==> config.mk <==
export PLATFORM = ihp-sg13g2
export DESIGN_NAME = conv_mac
export DESIGN_NICKNAME = d
export VERILOG_FILES = /design/src/rtl/conv_mac.sv
export SDC_FILE = /design/constraint.sdc
export NUM_CORES = 2
export LEC_CHECK = 0
export ABC_CLOCK_PERIOD_IN_PS = 4700
export BUFFER_PORTS_ARGS = -buffer_cell sg13g2_buf_4
export CORE_ASPECT_RATIO = 1.4
export CORE_MARGIN = 20
export CORE_UTILIZATION = 63
export DETAILED_ROUTE_END_ITERATION = 12
export PLACE_DENSITY = 0.87
export SLEW_MARGIN = 20
export SYNTH_ARGS = -nofsm -noshare
export SYNTH_HDL_FRONTEND = slang
export SYNTH_SLANG_ARGS = --single-unit
==> constraint.sdc <==
create_clock -name clk -period 4.7 [get_ports clk]
set_input_delay 0.47 -clock clk [delete_from_list [all_inputs] [get_ports clk]]
set_output_delay 0.47 -clock clk [all_outputs]
set_load 0.005 [all_outputs]
==> src/rtl/conv_mac.sv <==
// 5x5 convolution MAC: one window row per cycle, rounded/shifted output, double-buffered coefficients.
// Define CONV_MAC_SAT_EN to saturate the result to the pixel range; otherwise it wraps.
package conv_pkg;
  typedef logic [7:0] pixel_t;
  typedef enum logic [1:0] {IDLE, ACC, DONE} state_t;
endpackage

module conv_mac
  import conv_pkg::*;
#(
  parameter int PIXEL_W = $bits(pixel_t),
  parameter int COEF_W  = 8,
  parameter int SHIFT   = 4
) (
  input  logic                   clk,
  input  logic                   arst_n,
  input  logic                   s_tvalid_i,
  input  logic [25*PIXEL_W-1:0]  s_tdata_i,
  input  logic                   s_tuser_i,
  input  logic                   s_tlast_i,
  output logic                   s_tready_o,
  output logic                   m_tvalid_o,
  output logic [PIXEL_W-1:0]     m_tdata_o,
  output logic                   m_tuser_o,
  output logic                   m_tlast_o,
  input  logic                   m_tready_i,
  input  logic                   coef_we_i,
  input  logic [4:0]             coef_addr_i,
  input  logic [COEF_W-1:0]      coef_dat_i,
  input  logic                   coef_commit_i,
  output logic                   busy_o
);
  localparam int NTAPS = 25;
  // One guard bit beyond the product width per doubling of 25 terms keeps the sum exact.
  localparam int ACC_W = PIXEL_W + COEF_W + 5;
  localparam logic signed [COEF_W-1:0] COEF_ONE = COEF_W'(1 << SHIFT);
  localparam logic signed [ACC_W:0]    HALF     = (ACC_W + 1)'(1 << (SHIFT - 1));

  state_t state, state_next;
  logic [25*PIXEL_W-1:0]     win_q;
  logic                      user_q, last_q;
  logic signed [COEF_W-1:0]  shadow [NTAPS];
  logic signed [COEF_W-1:0]  active [NTAPS];
  logic signed [ACC_W-1:0]   acc, row_sum;
  logic signed [ACC_W:0]     rounded;
  logic [PIXEL_W-1:0]        result;
  logic [4:0]                tap;
  logic [2:0]                row;
  logic                      pending, accept, copy, load_out;

  assign accept   = (state == IDLE) && s_tvalid_i;
  assign copy     = (state == IDLE) && !s_tvalid_i && pending;
  assign load_out = (state == DONE) && (!m_tvalid_o || m_tready_i);

  // NOTE: sequential state uses non-blocking assignments so every flop samples pre-edge values.
  always_ff @(posedge clk) begin
    if (!arst_n) state <= IDLE;
    else         state <= state_next;
  end

  // NOTE: every always_comb output gets a default first so no path can infer a latch.
  always_comb begin
    state_next = state;
    unique case (state)
      IDLE:    if (s_tvalid_i) state_next = ACC;
      ACC:     if (row == 3'd4) state_next = DONE;
      DONE:    if (!m_tvalid_o || m_tready_i) state_next = IDLE;
      default: state_next = IDLE;
    endcase
  end

  always_comb begin
    s_tready_o = (state == IDLE);
    busy_o     = (state != IDLE) || pending;
  end

  // Window payload is only read after a capture, so it needs no reset.
  always_ff @(posedge clk) begin
    if (accept) begin
      win_q  <= s_tdata_i;
      user_q <= s_tuser_i;
      last_q <= s_tlast_i;
    end
  end

  always_comb begin
    row_sum = '0;
    tap     = '0;
    for (int c = 0; c < 5; c++) begin
      tap     = 5'(32'(row) * 5 + c);
      row_sum = row_sum + $signed({1'b0, win_q[tap*PIXEL_W +: PIXEL_W]}) * active[tap];
    end
  end

  always_ff @(posedge clk) begin
    if (!arst_n) begin
      acc <= '0;
      row <= '0;
    end else if (accept) begin
      acc <= '0;
      row <= '0;
    end else if (state == ACC) begin
      acc <= acc + row_sum;
      row <= row + 3'd1;
    end
  end

  // Round half up, then arithmetic shift back to pixel scale.
  always_comb begin
    rounded = $signed({acc[ACC_W-1], acc}) + HALF;
`ifdef CONV_MAC_SAT_EN
    begin : sat
      localparam logic signed [ACC_W:0] PIX_MAX = (ACC_W + 1)'((1 << PIXEL_W) - 1);
      logic signed [ACC_W:0] shifted;
      shifted = rounded >>> SHIFT;
      if (shifted[ACC_W])          result = '0;
      else if (shifted > PIX_MAX)  result = '1;
      else                         result = shifted[PIXEL_W-1:0];
    end
`else
    result = PIXEL_W'(rounded >>> SHIFT);
`endif
  end

  always_ff @(posedge clk) begin
    if (!arst_n) begin
      m_tvalid_o <= 1'b0;
      m_tdata_o  <= '0;
      m_tuser_o  <= 1'b0;
      m_tlast_o  <= 1'b0;
    end else if (load_out) begin
      m_tvalid_o <= 1'b1;
      m_tdata_o  <= result;
      m_tuser_o  <= user_q;
      m_tlast_o  <= last_q;
    end else if (m_tready_i) begin
      m_tvalid_o <= 1'b0;
    end
  end

  // NOTE: the coefficient banks are reset because they must power up as an identity filter.
  always_ff @(posedge clk) begin
    if (!arst_n) begin
      pending <= 1'b0;
      for (int i = 0; i < NTAPS; i++) begin
        shadow[i] <= (i == 12) ? COEF_ONE : '0;
        active[i] <= (i == 12) ? COEF_ONE : '0;
      end
    end else begin
      pending <= coef_commit_i || (pending && !copy);
      if (coef_we_i && coef_addr_i < 5'd25) shadow[coef_addr_i] <= coef_dat_i;
      if (copy)
        for (int i = 0; i < NTAPS; i++) active[i] <= shadow[i];
    end
  end
endmodule
==> implementation parameters <==
Parameter                              Value

CTS
  Worst-Skew Late Latency    0.38 ns
  Clock tree buffer depth    3
  Clock transition time at the flip-flop clock pins of the worst setup and hold paths    0.03 ns
  Clock tree from TritonCTS    built
  Clock sinks    ~630
  Clock buffer count from CTS    96
  Clock root buffer    sg13g2_buf_16
  H-tree depth    4
  Post-CTS Hold Fix Bufs    0

Critical path
  Total buffers and inverters traversed by the critical path    9
  Launching element type of the critical path    flip-flop
  Arrival time at the worst endpoint    approximately 5.1 ns
  Kind of critical path    reg2reg
  Slowest-stage cell, CP    sg13g2_a221oi_1
  CP required    between 4 and 5 ns
  Worst stage delay on the critical path    approximately 0.36 ns
  Critical-path maximum fanout    8
  CP dominant cell by count    sg13g2_buf_1
  Endpoint kind of the worst setup timing path    flip-flop
  Critical path's top delay family    compound AO/OA/AOI/OAI gates

Detailed routing
  Drt first-iter violations    between 7000 and 8000
  Routed Metal2 length    about 120000 um
  Overall via count from detail_route    between 50000 and 60000
  Routed Metal3 length    approximately 96000 um
  Highest routed metal layer    Metal5
  Detail-routed net length per standard cell    around 37 um
  Number of DRC violations after detailed routing    0
  Post-detailed-route via-to-cell ratio    between 7 and 8
  Number of nets with antenna violations after routing    0
  DRT Pass-1 Iters    10
  Metal4 routed WL    approximately 65000 um
  Drt total wl    ~280000 um

Logic synthesis
  Simple-gate share of the synthesized area    20.4%
  Register area share after synthesis    35.6%
  Count of cell types in the netlist    43
  Fraction of the mapped netlist area in compound gates    between 10% and 20%
  Area share of xor/xnor cells in the synthesized design    under 10%
  Yosys warning total    8
  Register bit total from synthesis    631
  Most instantiated library cell after synthesis    sg13g2_nand2_1
  Mux cell area share after synthesis    7.73%
  Mapped Cells    between 6000 and 7000
  Post-synthesis area per instance    14.4 um^2
  Dominant cell type by area after synthesis    sg13g2_dfrbpq_1
  Leading post-synthesis cells by cell area    sg13g2_dfrbpq_1 (36%), sg13g2_xnor2_1 (7.1%), sg13g2_nand2_1 (6.9%), sg13g2_mux2_1 (6.7%), sg13g2_o21ai_1 (5.4%)
  Area of the mapped netlist    ~87000 um^2
  Main combinational cell family by area after synthesis    simple AND/OR/NAND/NOR gates
  Most used standard cells in the synthesized netlist    sg13g2_nand2_1 (824), sg13g2_dfrbpq_1 (631), sg13g2_o21ai_1 (516), sg13g2_nor2_1 (423), sg13g2_xnor2_1 (423)
  Most frequently used flop master after synthesis    sg13g2_dfrbpq_1
  Portion of synthesized cell area occupied by the leading cell type    ~36%

Power and ir drop
  Static leakage    between 2000 and 3000 nW
  PD cells    152 nW/um^2
  PnR Total Power    ~16 mW
  Worst vdd ir    slightly below 10000 uV

Timing
  Number of hold violations in the final report    0
  Min Clock Period, post-route    4.88 ns
  Worst hold-check slack    0.283 ns
  Unrepaired setup endpoints after global routing    yes
  Accumulated negative setup slack    -0.561 ns
  Highest clock rate    between 200 and 250 MHz
  Worst-case headroom to the max-slew limit    between 70 and 80%
  Pins Over Slew Limit    0
  Max-fanout violation count    1
  Slack of the critical path    -0.181 ns
  Worst clock skew on the final layout    between 0.03 and 0.04 ns
  Setup violation total in the final timing report    4
  Post-route clock period utilization    104%
  Worst slew pin tran    approximately 0.62 ns

Die
  Starting Density    between 60% and 70%
  Number of tap cells added at floorplan    0
  DIE AREA    170000 um^2
  Core footprint    between 100000 and 150000 um^2
  Floorplan die width    between 300 and 400 um
  Die boundary height    roughly 480 um
  Num rows    115
  Number of top-level pins    234

Job
  Max-cap violations    0

Placement
  Placement Setup Slack    -0.224 ns
  Final estimated routing congestion in global placement    0.735
  HPWL after detailed placement    roughly 210000 um
  IO buf count    233

Global route
  Initial antenna violation count    0
  Maximum number of pins on one net before global-route repair    17
  Residual overflow from global routing    0
  Wire length of the first global-routing pass    391000 um
  Vias in the first global route    ~48000
  Overall fraction of global-route tracks in use    between 20% and 30%

Cells and area
  Core utilization of the finished layout    around three quarters
  Area growth, synth to finish    18.8%
  Number of nets in the final layout    between 7000 and 8000
  Share of layout cells above drive strength 1    10.9%

Run status
  Violations in the final reports    max-fanout violations, negative setup slack
  Outcome    finished, violations left

Min path
  Path class of the lowest-slack min-delay path    reg2reg
==> sequential cells by signal, indices dropped and copies added (netlist names) <==
signal	flops
acc	12
active	200
last_q	1
m_tdata_o	8
m_tlast_o	1
m_tuser_o	1
m_tvalid_o	1
pending	1
row	3
shadow	200
state	2
user_q	1
win_q	200
==> cells by family (layout without fill, tap and decap cells) <==
family | after synthesis | after routing
flip-flops | 631 | 631
AO/OA/AOI/OAI | 1413 | 1413
other | 1 | 632
AND/OR/NAND/NOR | 2112 | 2112
buffers and inverters | 974 | 1875
multiplexers | 344 | 344
XOR/XNOR | 557 | 557
==> worst reg2reg max path: cells and delay by family (launching register included) <==
| kind | cells | stage delay [ns] |
|---|---|---|
| buffers and inverters | 9 | 1.05 |
| DFF | 1 | 0.23 |
| xor gates and xnor gates | 7 | 1.02 |
| AOI/OAI and AO/OA | 9 | 1.35 |
| and+or+nand+nor | 8 | 1.08 |
==> path summary, 6_finish.rpt <==
| check | slack [ns] | startpoint | cells past startpoint | endpoint |
|---|---|---|---|---|
| worst min-delay path | 0.28 | shadow[1][0]$_SDFFCE_PN0P_ | 2 | active[1][0]$_SDFFCE_PN0P_ |
| worst max register to register | -0.18 | row[2]$_SDFFE_PP0P_ | 33 | acc[11]$_SDFFE_PP0P_ |
| worst max-delay path | -0.18 | row[2]$_SDFFE_PP0P_ | 33 | acc[11]$_SDFFE_PP0P_ |
| worst min register to register | 0.28 | shadow[1][0]$_SDFFCE_PN0P_ | 2 | active[1][0]$_SDFFCE_PN0P_ |
==> repair_timing <==
action                     CTS  global route
resized for setup           57           194
setup buffers               49           130
setup endpoints to repair    4             6
pin swaps                   60           194
==> cell usage in the layout, fill, tap and decap left out, drive strengths merged, types with 84 or more instances in the layout <==
cell type	count
inv	303
nand2	826
a21o	134
nor2	429
dfrbpq	631
xor2	134
nand3	147
a221oi	110
xnor2	423
nor3	84
and2	93
mux2	320
nand2b	152
a22oi	344
tiehi	631
nor2b	94
buf	1572
a21oi	309
o21ai	516
==> metrics by stage <==
stage                     std cells  cell area [um^2]
after floorplan                6662             91500
after global placement         7286             96400
after detailed placement       7286             96400
after CTS                      7433            101000
after global routing           7563            103000
final                          7564            103000
==> metal layers <==
metal | GRT usage, % | vias to the layer above
Metal3 | 25.4 | 6280
Metal1 | - | 23318
Metal2 | 49.7 | 24506
Metal5 | 0.146 | -
Metal4 | 9.94 | 767
==> power breakdown <==
group / internal (mW) / total (mW) / switching, mW
Combinational: 1.38 / 3.16 / 1.78
Sequential: 7.61 / 7.93 / 0.316
Clock: 3.00 / 4.66 / 1.66
Total: 12.0 / 15.7 / 3.75
==> layout make-up <==
type,count,area [um^2]
multi-input cells,4426,47600
fillers,5438,33000
flip-flops and latches,631,30900
repair buffers,1475,14100
tie cells,631,4580
clock buffers,97,4400
inverters,302,1660
clock inverters,1,5.44
diodes,1,5.44
No activity file was read; power rests on OpenSTA's default activity.
